$ cat src/rtl/la_capture.sv
// -----------------------------------------------------------------------------
// la_capture -- logic-analyser capture engine streaming samples into a pair of
// SQI serial SRAMs (one nibble-wide chip per 4 sample bits).
//
// Sequence: IDLE -> CMD (write opcode 0x02, 2 nibbles) -> ADDR (0x000000,
// 6 nibbles) -> [ARM: wait for trigger] -> CAPTURE (samples_post+1 samples)
// -> DONE. Command and address nibbles are duplicated on every chip.
//
// Configuration macro: LA_TRIGGER_EN
//   defined   : ARM state and the masked trigger compare are built.
//   undefined : ADDR goes straight to CAPTURE; trig_mask/trig_value ignored.
//
// Ports
//   clock         sole clock; SRAM SCK = clock & sram_clk_en
//   reset_n       asynchronous active-low reset
//   start         single-cycle capture request (accepted in IDLE/DONE only)
//   samples_post  post-trigger sample count minus one, latched on start
//   trig_mask     bits taking part in the trigger compare
//   trig_value    required level of each masked bit
//   lat           sample data from the input latches
//   sram_cs_n     shared SRAM chip select, active-low
//   sram_clk_en   SCK gate
//   sram_oe       SIO output enable
//   sram_dout     SIO drive data; [3:0] chip 0, [7:4] chip 1, ...
//   busy          high in every state except IDLE and DONE
//   done          capture complete, held until the next accepted start
//   sample_count  samples written, saturating
// All outputs are registered.
// -----------------------------------------------------------------------------
module la_capture #(
  parameter int LA_WIDTH    = 8,   // must be a multiple of 4 (one nibble per chip)
  parameter int COUNT_WIDTH = 23
) (
  input  logic                   clock,
  input  logic                   reset_n,
  input  logic                   start,
  input  logic [COUNT_WIDTH-1:0] samples_post,
  input  logic [LA_WIDTH-1:0]    trig_mask,
  input  logic [LA_WIDTH-1:0]    trig_value,
  input  logic [LA_WIDTH-1:0]    lat,
  output logic                   sram_cs_n,
  output logic                   sram_clk_en,
  output logic                   sram_oe,
  output logic [LA_WIDTH-1:0]    sram_dout,
  output logic                   busy,
  output logic                   done,
  output logic [COUNT_WIDTH-1:0] sample_count
);

  localparam int              CHIPS      = LA_WIDTH / 4;
  localparam logic [7:0]      SQI_WRITE  = 8'h02;
  localparam logic [23:0]     START_ADDR = 24'h000000;
  localparam logic [COUNT_WIDTH-1:0] COUNT_MAX = {COUNT_WIDTH{1'b1}};

  typedef enum logic [2:0] {
    S_IDLE,
    S_CMD,
    S_ADDR,
`ifdef LA_TRIGGER_EN
    S_ARM,
`endif
    S_CAPTURE,
    S_DONE
  } state_t;

  state_t                 state_q, state_d;
  logic [2:0]             nib_q, nib_d;     // nibble index within CMD / ADDR
  logic [COUNT_WIDTH-1:0] cap_q, cap_d;     // capture index, compared to post_q
  logic [COUNT_WIDTH-1:0] post_q, post_d;   // samples_post latched at start
  logic [COUNT_WIDTH-1:0] count_d;

  logic                   cs_n_d, clk_en_d, oe_d, busy_d, done_d;
  logic [LA_WIDTH-1:0]    dout_d;
  logic [7:0]             op_shift;
  logic [23:0]            addr_shift;

`ifdef LA_TRIGGER_EN
  logic trig_hit;
  assign trig_hit = ((lat ^ trig_value) & trig_mask) == '0;
`else
  logic unused_trig;
  assign unused_trig = ^{trig_mask, trig_value};
`endif

  // Next-state logic plus output lookahead: outputs are decoded from the
  // next state so that they can be registered without a cycle of lag.
  always_comb begin
    // NOTE: every variable gets a default first so no path leaves one unassigned (no latch).
    state_d    = state_q;
    nib_d      = nib_q;
    cap_d      = cap_q;
    post_d     = post_q;
    count_d    = sample_count;
    cs_n_d     = 1'b1;
    clk_en_d   = 1'b0;
    oe_d       = 1'b0;
    dout_d     = '0;
    busy_d     = 1'b0;
    done_d     = 1'b0;
    op_shift   = 8'h00;
    addr_shift = 24'h000000;

    case (state_q)
      S_IDLE, S_DONE: begin
        if (start) begin
          state_d = S_CMD;
          nib_d   = 3'd0;
          cap_d   = '0;
          post_d  = samples_post;
          count_d = '0;
        end
      end
      S_CMD: begin
        if (nib_q == 3'd1) begin
          state_d = S_ADDR;
          nib_d   = 3'd0;
        end else begin
          nib_d = nib_q + 3'd1;
        end
      end
      S_ADDR: begin
        if (nib_q == 3'd5) begin
          nib_d = 3'd0;
`ifdef LA_TRIGGER_EN
          state_d = S_ARM;
`else
          state_d = S_CAPTURE;
`endif
        end else begin
          nib_d = nib_q + 3'd1;
        end
      end
`ifdef LA_TRIGGER_EN
      S_ARM: begin
        if (trig_hit) state_d = S_CAPTURE;
      end
`endif
      S_CAPTURE: begin
        if (sample_count != COUNT_MAX) count_d = sample_count + COUNT_WIDTH'(1);
        if (cap_q == post_q) state_d = S_DONE;
        else                 cap_d   = cap_q + COUNT_WIDTH'(1);
      end
      default: state_d = S_IDLE;
    endcase

    case (state_d)
      S_CMD: begin
        // High nibble of the opcode goes out first.
        op_shift = SQI_WRITE << {nib_d[0], 2'b00};
        cs_n_d   = 1'b0;
        clk_en_d = 1'b1;
        oe_d     = 1'b1;
        dout_d   = {CHIPS{op_shift[7:4]}};
        busy_d   = 1'b1;
      end
      S_ADDR: begin
        addr_shift = START_ADDR << {nib_d, 2'b00};
        cs_n_d     = 1'b0;
        clk_en_d   = 1'b1;
        oe_d       = 1'b1;
        dout_d     = {CHIPS{addr_shift[23:20]}};
        busy_d     = 1'b1;
      end
`ifdef LA_TRIGGER_EN
      S_ARM: begin
        // SRAM stays selected but unclocked while waiting for the trigger.
        cs_n_d = 1'b0;
        oe_d   = 1'b1;
        busy_d = 1'b1;
      end
`endif
      S_CAPTURE: begin
        // The dout register is the one-cycle pipeline stage: the first
        // sample written is lat from the cycle that entered CAPTURE.
        cs_n_d   = 1'b0;
        clk_en_d = 1'b1;
        oe_d     = 1'b1;
        dout_d   = lat;
        busy_d   = 1'b1;
      end
      S_DONE:  done_d = 1'b1;
      default: ;
    endcase
  end

  always_ff @(posedge clock or negedge reset_n) begin
    if (!reset_n) begin
      state_q      <= S_IDLE;
      nib_q        <= 3'd0;
      cap_q        <= '0;
      post_q       <= '0;
      sample_count <= '0;
      sram_cs_n    <= 1'b1;
      sram_clk_en  <= 1'b0;
      sram_oe      <= 1'b0;
      sram_dout    <= '0;
      busy         <= 1'b0;
      done         <= 1'b0;
    end else begin
      // NOTE: non-blocking assignments so every register samples pre-edge values.
      state_q      <= state_d;
      nib_q        <= nib_d;
      cap_q        <= cap_d;
      post_q       <= post_d;
      sample_count <= count_d;
      sram_cs_n    <= cs_n_d;
      sram_clk_en  <= clk_en_d;
      sram_oe      <= oe_d;
      sram_dout    <= dout_d;
      busy         <= busy_d;
      done         <= done_d;
    end
  end

endmodule

$ cat config.mk
export PLATFORM = asap7
export DESIGN_NAME = la_capture
export DESIGN_NICKNAME = d
export VERILOG_FILES = /design/src/rtl/la_capture.sv
export SDC_FILE = /design/constraint.sdc
export NUM_CORES = 1
export LEC_CHECK = 0
export BUFFER_PORTS_ARGS = -buffer_cell BUFx2_ASAP7_75t_R
export CAP_MARGIN = 20
export CORE_ASPECT_RATIO = 0.8
export CORE_MARGIN = 1
export CORE_UTILIZATION = 55
export CORNER = WC
export CTS_BUF_LIST = BUFx16f_ASAP7_75t_R
export DETAILED_ROUTE_END_ITERATION = 10
export PLACE_DENSITY_LB_ADDON = 0.3
export SLEW_MARGIN = 20
export SYNTH_ARGS = -nofsm -noshare
export SYNTH_HDL_FRONTEND = slang
export SYNTH_SLANG_ARGS = --single-unit
$ cat constraint.sdc
# times in ps, capacitances in fF
create_clock -name clock -period 920 [get_ports clock]
set_input_delay 184 -clock clock [delete_from_list [all_inputs] [get_ports clock]]
set_output_delay 184 -clock clock [all_outputs]
set_load 5 [all_outputs]
# Word-level counts from Yosys, hierarchy flattened
# Index checks and enable logic that the tools add are counted.
# totals
word_cells,54
out_inout_bits,36
input_bits,50
register_bits,86
# classes
add_sub_neg,3
shifts,2
muxes,18
eq_ne,15
reduce_logical,7
# op_table
cell,n
$pmux 23 s2,2
$mux 23,3
$add 23x1->23 const B,2
$pmux 8 s3,1
$shl 1x5->24 const A,1
$eq 23x23->1,1
$ne 23x23->1 const B,1
$mux 3,7
$eq 3x2->1 const B,4
$pmux 3 s4,1
$eq 3x1->1 const B,3
$eq 3x3->1 const B,3
$pmux 3 s3,1
$shl 2x3->8 const A,1
$ne 2x2->1 const B,3
$reduce_and 3->1,2
$add 3x1->3 const B,1
$logic_not 3->1,1
$mux 1,3
$reduce_or 3->1,1
$reduce_and 2->1,1
$reduce_bool 2->1,1
$reduce_or 2->1,1

# Longest topological paths before layout
# Gate-level depths: netlist of run 1.
# depth
ltp_word,6
depth_mapped,9
ltp_nobuf,6

# Least setup slack after synthesis of run 1
# No wires, ideal clock.
# synth_timing
path_kind,register to register
start,reg cap_q[2]
end,reg cap_q[21]
t_required_ps,880.7
path_stages_with_launch,9
synth_period_minus_slack_ps,569.3
path_buffers,2
slack_ps,350.7
arrival_time_ps,530.0
cell_sequence,DFFASRHQNx1 -> OR4x2 -> OR4x1 -> BUFx6f -> OR4x1 -> BUFx6f -> OR4x1 -> OR3x1 -> OAI21x1
# synth_between
elab_chain_len,3
# synth_rtl
item,line_no,rtl
"start, declared",68,"logic [COUNT_WIDTH-1:0] cap_q, cap_d;"
"start signal, assigned",203,cap_q <= cap_d;
$add 23x1->23 / $eq 23x23->1 (equally long branches),"141, 140",
$mux 23 / $ne 2x2->1 (equally long branches),--,
$pmux 23 s2 / $reduce_and 3->1 (equally long branches),--,
# Several ways; a longest one is shown, not always the timed one. The select of a mux whose other input is x is not followed.
# A chain may end at the register's enable or synchronous reset.

# Worst setup path in the final report of run 1
# layout_timing
start,reg cap_q[1]
end,reg cap_q[21]
# The elaborated chain is that of the path after synthesis.

==> out/metrics.yaml, run 1 <==
grt_max_degree: 65
core-area_um2: 126.8
synth-seq-area-share: 0.4511
max-vdd-ir-drop_uv: 1666
cts.reportedPaths.clkPinSlew_ps: 16
io_pins: 86
synth_area_leaders: "DFFASRHQNx1, AO21x1, XNOR2x2"
final-hold-violation-count: 0
cts_buffers: 9
drtIter0Drc: 162
diodes: 0
maxCapViolations: 0
avgSynthCellArea_um2: 0.1423
routed_via_density: 7.232
route.vias.total: 5185
finalCritPeriodShare: 0.6751
crit_path_end_kind: "register"
crit_slowest_cell: "DFFASRHQNx1"
critPathMaxFanout: 9
clock_latency_ps: 67
synth.distinct_cells: 35
setup_violations: 0
place_area_um2: 79.85
yosysTopAreaCellShare: 0.4511
synthCells: 502
finClkSkew_ps: 5.090
ys.flop_type: "DFFASRHQNx1"
post-cts-setup-buffer-count: 0
final_util: 0.6619
areaGrowthSynthToFinish_pct: 17.47
grt.overflow.total: 0
fin_area_um2: 83.91
grtUsageTotal: 0.09549
clockRootBuffer: "BUFx16f"
fp.dieH_um: 12.19
hpwl_um: 974.7
ant_nets: 0
initial_core_util: 0.5634
grt_first_pass_wirelength_mm: 2.220
mappedNetlistArea_um2: 71.43
critPathKind: "register to register"
clock_sinks: 85
drc: 0
cp_common_cell: "OR4x1"
wl_mm: 1.378
finalMaxSlewViolations: 0
start_kind: "register"
cts_hold_buf: 0
power.density_nw_per_um2: 4561
max_freq_mhz: 1610
max_stage_delay_ps: 129
dieArea_um2: 179.7
tightest_slew_ps: 229.2
worst_ep_required_time_ps: 950
final_cell_mix: "DFFASRHQNx1, TIEHIx1, BUFx2"
final_nets: 690
htreeDepth: 3
slew_headroom: 0.2838
setup_tns_ps: 0
cts.path.max_buffers: 2
leakagePower_uw: 0.8735
hold_path_class: "register to register"
rsz0062_at_grt: "false"
drive_gt1_frac: 0.2830
io_buffers: 69
wl_per_cell_um: 1.922
critPathArrivalTime_ps: 651
fin_crit_ps: 621.0
rows: 37
async_flop_share: 1.000
fill_cells: 647
cts_resized: 0
status: "complete, no violations"
tritoncts: "built"
yosysWarnings: 1
first_global_vias: 4666
crit_chain: "OR4x2 -> OR4x1 -> OR4x1 -> OR4x1 -> OR3x1 -> OAI21x1"
gp_congestion: 0.5950
synth-seq-cells: 85
die_w_um: 14.74
yosysTopAreaCell: "DFFASRHQNx1"
dr.pass1.iters: 3
-- cell usage after synthesis, drive strengths merged, types with 8 or more instances --
master,number
DFFASRHQN,85
AO21,55
INV,53
BUF,35
OR3,33
NOR2,32
OAI21,25
OA21,23
XNOR2,23
AND2,20
NAND2,18
OR4,18
AND4,17
AND3,14
OR2,13
OA211,8
-- path summary, 6_finish.rpt --
check | startpoint | endpoint | slack (ps) | cells past startpoint
worst max-delay path | cap_q[1] | cap_q[21] | 299 | 6
min in group asynchronous | reset_n | sample_count[9] | 124 | 1
worst min register to register | sample_count[2] | sample_count[2] | 97 | 1
worst max register to register | cap_q[1] | cap_q[21] | 299 | 6
worst min-delay path | sample_count[2] | sample_count[2] | 97 | 1
max in group asynchronous | reset_n | post_q[10] | 674 | 2
-- sequential cells by signal, indices dropped and copies added, names as in the netlist --
name          count
nib_q             3
done              1
sram_cs_n         1
sram_dout         8
sample_count     23
cap_q            23
state_q           2
post_q           23
busy              1
-- power by group --
part | switching, uW | internal (uW)
Combinational | 90.7 | 81.3
Clock | 33.0 | 53.5
Sequential | 25.1 | 98.3
Total | 149 | 233
-- critical path: cells and delay by family (launching register included) --
family / cells / cell delay (ps)
simple gates: 5 / 438
flops: 1 / 129
compound gates: 1 / 14
-- stage by stage --
step | worst slack [ps] | std cells | power, uW | hold WS (ps)
after floorplan | 350.7 | 586 | 271.6 | 86.48
after global placement | 225.5 | 699 | 289.3 | 90.24
after detailed placement | 216.8 | 699 | 292.4 | 91.51
after CTS | 212.0 | 713 | 379.6 | 91.24
after global routing | 290.1 | 717 | 396.1 | 100.9
final | 299.0 | 717 | 382.7 | 96.81
-- layout make-up --
cell class	instances	area (um2)	share of cell area
Inverter	53	2.318	0.02763
Timing Repair Buffer	78	6.313	0.07524
Clock inverter	5	0.2916	0.003475
Clock buffer	9	2.887	0.03440
Tap cell	74	2.158	0.02572
Tie cell	85	3.718	0.04431
Sequential cell	85	32.22	0.3840
Multi-Input combinational cell	328	34.00	0.4052
-- logic make-up after synthesis --
kind of cell / share of synthesized area
AND/OR/NAND/NOR: 0.2227
AO/OA/AOI/OAI: 0.2017
buffers and inverters: 0.07226
flip-flops: 0.4511
XOR/XNOR: 0.05164
other: 0.0006124
-- routing by layer --
layer  routed length (um)  share of wire  vias to the layer above  GRT usage
M7                      0              0                        -          0
M6                      0              0                        0          0
M5                     49          0.036                        2    0.02936
M4                    162           0.12                       52    0.03595
M3                    678           0.49                      355     0.1857
M2                    488           0.35                     2870     0.2208
M1                      -              -                     1906          -
(Power assumes the default switching activity.)
==> run 2: changes to the inputs <==
==> constraint.sdc (replaced) <==
# times in ps, capacitances in fF
create_clock -name clock -period 630 [get_ports clock]
set_input_delay 126 -clock clock [delete_from_list [all_inputs] [get_ports clock]]
set_output_delay 126 -clock clock [all_outputs]
set_load 5 [all_outputs]
==> run 2 against run 1 <==
Net effect: combinational power is 51% higher; worst setup slack worse by 240 ps; register-to-register slack worse by 240 ps; global-route usage hardly changed; sequential cell count stayed put; fmax is 8.1% higher; sequential power is 40% higher; routed wire length is 1.1% lower; cell count is 2.1% higher; power is 47% higher; non-clock buffer count is 13 higher; first-iteration DRC count is 45% lower.
==> out/metrics.yaml, run 2 (synthesis results as in run 1) <==
setup_violations: 0  # unchanged
fin_crit_ps: 574.4  # was 621.0 ps
fill_cells: 650  # was 647
max_freq_mhz: 1741  # was 1610 MHz
p_switching_uw: 220.1  # was 148.8 uW
cts.reportedPaths.clkPinSlew_ps: 16  # about the same
top_regs: "cap_q x23, post_q x23, sample_count x23"  # unchanged
maxCapViolations: 0  # unchanged
diodes: 0  # unchanged
drtIter0Drc: 89  # was 162
areaGrowthSynthToFinish_pct: 18.98  # was 17.47%
swShare: 0.3902  # was 0.3887
leakagePower_uw: 0.8931  # was 0.8735 uW
grt_first_pass_wirelength_mm: 2.219  # was 2.220 mm
tritoncts: "built"  # unchanged
max_stage_delay_ps: 110  # was 129 ps
cts_buffers: 9  # unchanged
max-vdd-ir-drop_uv: 2332  # was 1666 uV
drive_gt1_frac: 0.2979  # was 0.2830
power.density_nw_per_um2: 6638  # was 4561 nW/um2
finalMaxSlewViolations: 0  # unchanged
hold_path_class: "input pin to asynchronous set/reset pin"  # was register to register
io_pins: 86  # unchanged
critPathMaxFanout: 15  # was 9
dieArea_um2: 179.7  # unchanged
cts.path.max_buffers: 2  # unchanged
seq_power_share: 0.307  # was 0.323
critPathKind: "register to register"  # unchanged
slew_headroom: 0.3968  # was 0.2838
grt_max_degree: 62  # was 65
drc: 0  # unchanged
crit_slowest_cell: "DFFASRHQNx1"  # unchanged
io_buffers: 69  # unchanged
clock_sinks: 85  # unchanged
critPathArrivalTime_ps: 607  # was 651 ps
finalCritPeriodShare: 0.9117  # was 0.6751
initial_core_util: 0.5634  # unchanged
p_int_uw: 343.1  # was 233.1 uW
cts_hold_buf: 0  # unchanged
core-area_um2: 126.8  # unchanged
dr.pass1.iters: 4  # was 3
final_util: 0.6704  # was 0.6619
rows: 37  # unchanged
clockRootBuffer: "BUFx16f"  # unchanged
hpwl_um: 991.7  # was 974.7 um
finClkSkew_ps: 6.044  # was 5.090 ps
clkPwrFrac: 0.229  # was 0.226
die_w_um: 14.74  # unchanged
rsz0062_at_grt: "false"  # unchanged
clock_latency_ps: 68  # was 67 ps
worst_ep_required_time_ps: 663  # was 950 ps
reg2reg_slack_ps: 56  # was 299 ps
wl_per_cell_um: 1.862  # was 1.922 um
wl_mm: 1.363  # was 1.378 mm
ant_nets: 0  # unchanged
gp_congestion: 0.5938  # was 0.5950
final_cell_mix: "BUFx2, DFFASRHQNx1, TIEHIx1"  # was DFFASRHQNx1, TIEHIx1, BUFx2
post-cts-setup-buffer-count: 0  # unchanged
start_kind: "register"  # unchanged
cp_common_cell: "NAND2x1"  # was OR4x1
final_nets: 703  # was 690
crit_chain: "OR5x1 -> OR4x1 -> OAI21x1 -> BUFx2 -> NAND2x1 -> AO21x1 -> NAND2x1"  # was OR4x2 -> OR4x1 -> OR4x1 -> OR4x1 -> OR3x1 -> OAI21x1
fp.dieH_um: 12.19  # unchanged
htreeDepth: 3  # unchanged
status: "complete, no violations"  # unchanged
cts_resized: 0  # unchanged
final_common_cell: "BUFx2"
first_global_vias: 4743  # was 4666
crit_path_end_kind: "register"  # unchanged
route.vias.total: 5160  # was 5185
p_total_uw: 564.1  # was 382.7 uW
setup_tns_ps: 0  # unchanged
comb_power_share: 0.464  # was 0.451
routed_via_density: 7.049  # was 7.232
final-hold-violation-count: 0  # unchanged
grtUsageTotal: 0.09579  # was 0.09549
tightest_slew_ps: 193.0  # was 229.2 ps
grt.overflow.total: 0  # unchanged
run 2: power groups by stage:
stage / clock, uW / combinational [uW] / sequential (uW)
finish: 129 / 262 / 173
global placement: 0 / 255 / 174
CTS: 131 / 259 / 173
detailed placement: 0 / 258 / 175
global route: 134 / 274 / 176
floorplan: 0 / 226 / 170
run 2: critical path: cells and delay by family, from the launching register on:
kind / cells / cell delay [ps]
simple gates: 4 / 257
flops: 1 / 110
buf+inv: 1 / 80
compound gates: 2 / 87
run 2: cell type report:
| type | count | area, um2 | area share |
|---|---|---|---|
| clock buffer | 9 | 2.887 | 0.03397 |
| clock inverter | 7 | 0.4374 | 0.005147 |
| inverter | 53 | 2.318 | 0.02728 |
| multi-input combinational | 328 | 34.00 | 0.4001 |
| sequential | 85 | 32.22 | 0.3791 |
| tap | 74 | 2.158 | 0.02539 |
| tie | 85 | 3.718 | 0.04375 |
| timing repair buffer | 91 | 7.246 | 0.08526 |
run 2: final timing paths:
kind / start / to / cells after the start
hold reg to reg: sample_count[2] / sample_count[2] / 1
setup reg to reg: sample_count[4] / sample_count[11] / 7
hold / removal: reset_n / sample_count[8] / 1
min in group clock: lat[4] / sram_dout[4] / 2
max in group asynchronous: reset_n / cap_q[18] / 4
setup / recovery: sample_count[4] / sample_count[11] / 7
run 2: metal layers:
metal	GRT usage	routed length, um	share of wire	up-vias
M1	-	-	-	1934
M2	0.2301	512	0.38	2826
M3	0.1810	654	0.48	351
M4	0.03015	143	0.10	49
M5	0.03306	53	0.039	0
M6	0	0	0	0
M7	0	0	0	-
run 2: per-stage QoR:
step           setup slack (ps)  hold slack [ps]  area [um2]  std cells
2_1_floorplan             60.69            83.16       75.10        586
3_3_place_gp              72.69            90.42       81.02        714
3_5_place_dp              66.96            91.63       81.02        714
4_1_cts                   65.70            88.70       84.35        730
5_1_grt                   43.44            56.76       84.99        732
6_report                  55.63            58.41       84.99        732
==> run 3: changes to the inputs <==
--- a/config.mk
+++ b/config.mk
@@ -5,6 +5,7 @@
 export SDC_FILE = /design/constraint.sdc
 export NUM_CORES = 1
 export LEC_CHECK = 0
+export ABC_AREA = 1
 export BUFFER_PORTS_ARGS = -buffer_cell BUFx2_ASAP7_75t_R
 export CAP_MARGIN = 20
 export CORE_ASPECT_RATIO = 0.8
==> run 3 against run 2 <==
Net effect: sequential cell count stayed put; first-iteration DRC count is 25% higher; clock skew is 1.0 ps lower; non-clock buffer count is 11 lower; design area is 14% higher; register-to-register slack better by 47 ps; cell count is 15% higher; sequential power is 43% lower; count of clock-buffer cells in the layout stayed put; via count is 1.8% higher; clock power hardly changed; core utilization is 1.8 points lower; critical path type unchanged; highest routed layer unchanged.
==> out/metrics.yaml, run 3 <==
finClkSkew_ps: 5.041  # was 6.044 ps
fin_crit_ps: 527.9  # was 574.4 ps
clock_sinks: 85  # unchanged
grt_first_pass_wirelength_mm: 2.309  # was 2.219 mm
final_util: 0.6529  # was 0.6704
synth.distinct_cells: 32  # was 35
routed_via_density: 6.245  # was 7.049
core-area_um2: 148.1  # was 126.8 um2
synth-seq-cells: 85  # unchanged
diodes: 0  # unchanged
critPathMaxFanout: 18  # was 15
setup_tns_ps: 0  # unchanged
crit_path_end_kind: "register"  # unchanged
areaGrowthSynthToFinish_pct: 15.70  # was 18.98%
drive_gt1_frac: 0.2523  # was 0.2979
synth_area_leaders: "DFFASRHQNx1, NOR2x1, NAND2x1"  # was DFFASRHQNx1, AO21x1, XNOR2x2
yosysTopAreaCell: "DFFASRHQNx1"  # unchanged
drtIter0Drc: 111  # was 89
rsz0062_at_grt: "false"  # unchanged
clock_latency_ps: 66  # was 68 ps
worst_slack_ps: 102.1  # was 55.63 ps
reg2reg_slack_ps: 102  # was 56 ps
worst_ep_required_time_ps: 661  # was 663 ps
top_regs: "cap_q x23, post_q x23, sample_count x23"  # unchanged
ant_nets: 0  # unchanged
yosysWarnings: 1  # unchanged
mappedNetlistArea_um2: 83.59  # was 71.43 um2
critPathArrivalTime_ps: 559  # was 607 ps
fp.dieH_um: 13.03  # was 12.19 um
dpl_worst_slack_ps: 109.9  # was 66.96 ps
wl_per_cell_um: 1.635  # was 1.862 um
place_inst: 823  # was 714
cts.reportedPaths.clkPinSlew_ps: 17  # was 16 ps
power.density_nw_per_um2: 2518  # was 6638 nW/um2
status: "complete, no violations"  # unchanged
r2r_start: "cap_q[19]"  # was sample_count[4]
io_pins: 86  # unchanged
clockRootBuffer: "BUFx16f"  # unchanged
synth.most_common_cell: "DFFASRHQNx1"  # unchanged
worst_r2r_path_depth: 9  # was 7
cts_hold_buf: 0  # unchanged
slew_headroom: 0.2381  # was 0.3968
synth-seq-area-share: 0.3855  # was 0.4511
rows: 40  # was 37
max_freq_mhz: 1894  # was 1741 MHz
synth_commonest_cells: "DFFASRHQNx1, INVx1, NOR2x1"  # was DFFASRHQNx1, AO21x1, INVx1
yosysTopAreaCellShare: 0.3855  # was 0.4511
leakagePower_uw: 1.166  # was 0.8931 uW
initial_core_util: 0.5643  # was 0.5634
tritoncts: "built"  # unchanged
first_global_vias: 5092  # was 4743
die_w_um: 15.78  # was 14.74 um
async_flop_share: 1.000  # unchanged
synthCells: 605  # was 502
r2r-end: "cap_q[13]"  # was sample_count[11]
drc: 0  # unchanged
tightest_slew_ps: 243.8  # was 193.0 ps
dr.pass1.iters: 4  # unchanged
max-vdd-ir-drop_uv: 1789  # was 2332 uV
post-cts-setup-buffer-count: 0  # unchanged
route.vias.total: 5252  # was 5160
finalCritPeriodShare: 0.8379  # was 0.9117
setup_violations: 0  # unchanged
htreeDepth: 3  # unchanged
wl_mm: 1.375  # was 1.363 mm
hold_ws_ps: 78.71  # was 58.41 ps
cts_resized: 0  # unchanged
critPathKind: "register to register"  # unchanged
finalNonFillerCells: 841  # was 732
final-hold-violation-count: 0  # unchanged
hold_path_class: "input pin to asynchronous set/reset pin"  # unchanged
finalMaxSlewViolations: 0  # unchanged
grtUsageTotal: 0.08675  # was 0.09579
start_kind: "register"  # unchanged
grt.overflow.total: 0  # unchanged
final_cell_mix: "DFFASRHQNx1, TIEHIx1, INVx1"  # was BUFx2, DFFASRHQNx1, TIEHIx1
io_buffers: 69  # unchanged
gp_congestion: 0.5466  # was 0.5938
dieArea_um2: 205.6  # was 179.7 um2
avgSynthCellArea_um2: 0.1382  # was 0.1423 um2
cts_buffers: 9  # unchanged
grt_max_degree: 70  # was 62
maxCapViolations: 0  # unchanged
cts.path.max_buffers: 2  # unchanged
hpwl_mm: 1.006  # was 991.7 um
ys.flop_type: "DFFASRHQNx1"  # unchanged
final_nets: 806  # was 703
==> run 3: changes by cell type after synthesis, sizes merged, moves of 17 or more <==
cell	change
INV	+34
NAND2	+70
NAND3	+31
NOR2	+57
OR3	-22
OR4	-17
XNOR2	-19
XOR2	+26
==> run 3: cell type report <==
cell class / instances / area (um2)
timing repair buffer: 80 / 6.459
clock inverter: 7 / 0.4957
tie: 85 / 3.718
tap: 80 / 2.333
inverter: 87 / 3.907
fill: 763 / 51.42
sequential: 85 / 32.22
clock buffer: 9 / 2.887
multi-input combinational: 408 / 44.69
==> run 3: kinds of logic (layout without fill, tap and decap cells) <==
kind of cell / Yosys count / count (layout) / synth area share
AND/OR/NAND/NOR: 272 / 272 / 0.3448
AO/OA/AOI/OAI: 105 / 105 / 0.1275
buffers and inverters: 111 / 183 / 0.07937
adder cells (fa/ha/maj): 1 / 1 / 0.001570
flip-flops: 85 / 85 / 0.3855
other: 1 / 85 / 0.0005233
XOR/XNOR: 30 / 30 / 0.06070
==> run 3: through the flow <==
stage          total power, uW  instance area [um2]
2_1_floorplan            106.5                87.26
3_3_place_gp             112.5                92.74
3_5_place_dp             112.7                92.74
4_1_cts                  244.5                96.13
5_1_grt                  250.5                96.71
6_report                 243.5                96.71
==> run 3: critical path, cell delays in order, from the launching register on <==
cell	delay, ps
DFFASRHQNx1	120
XOR2x1	56
NOR2x1	26
NAND2x1	19
NOR2x1	28
NAND2x1	26
OAI21x1	49
BUFx3	97
NAND3x1	38
NAND2x2	27
==> run 3: worst max-delay path by stage <==
stage               from  cells past startpoint        end  slack (ps)
2_1_floorplan  cap_q[18]                      9  cap_q[18]         194
3_3_place_gp   cap_q[10]                      9  cap_q[15]         118
3_5_place_dp   cap_q[13]                      9  cap_q[13]         110
4_1_cts        cap_q[13]                      9   cap_q[6]         103
5_1_grt        cap_q[10]                      9   cap_q[9]          84
6_report       cap_q[19]                      9  cap_q[13]         102
==> run 3: power breakdown <==
part           switching [uW]  internal (uW)  total (uW)
Sequential              0.168           98.1        98.5
Clock                    52.0           79.7         132
Combinational            8.12           4.19        13.2
Total                    60.3            182         244
==> run 3: per-layer routing <==
layer	vias up	GRT usage	wire (um)
M6	0	0	0
M2	2919	0.1999	550
M1	2064	-	-
M5	0	0.02392	35
M3	232	0.1732	670
M7	-	0	0
M4	37	0.02943	118
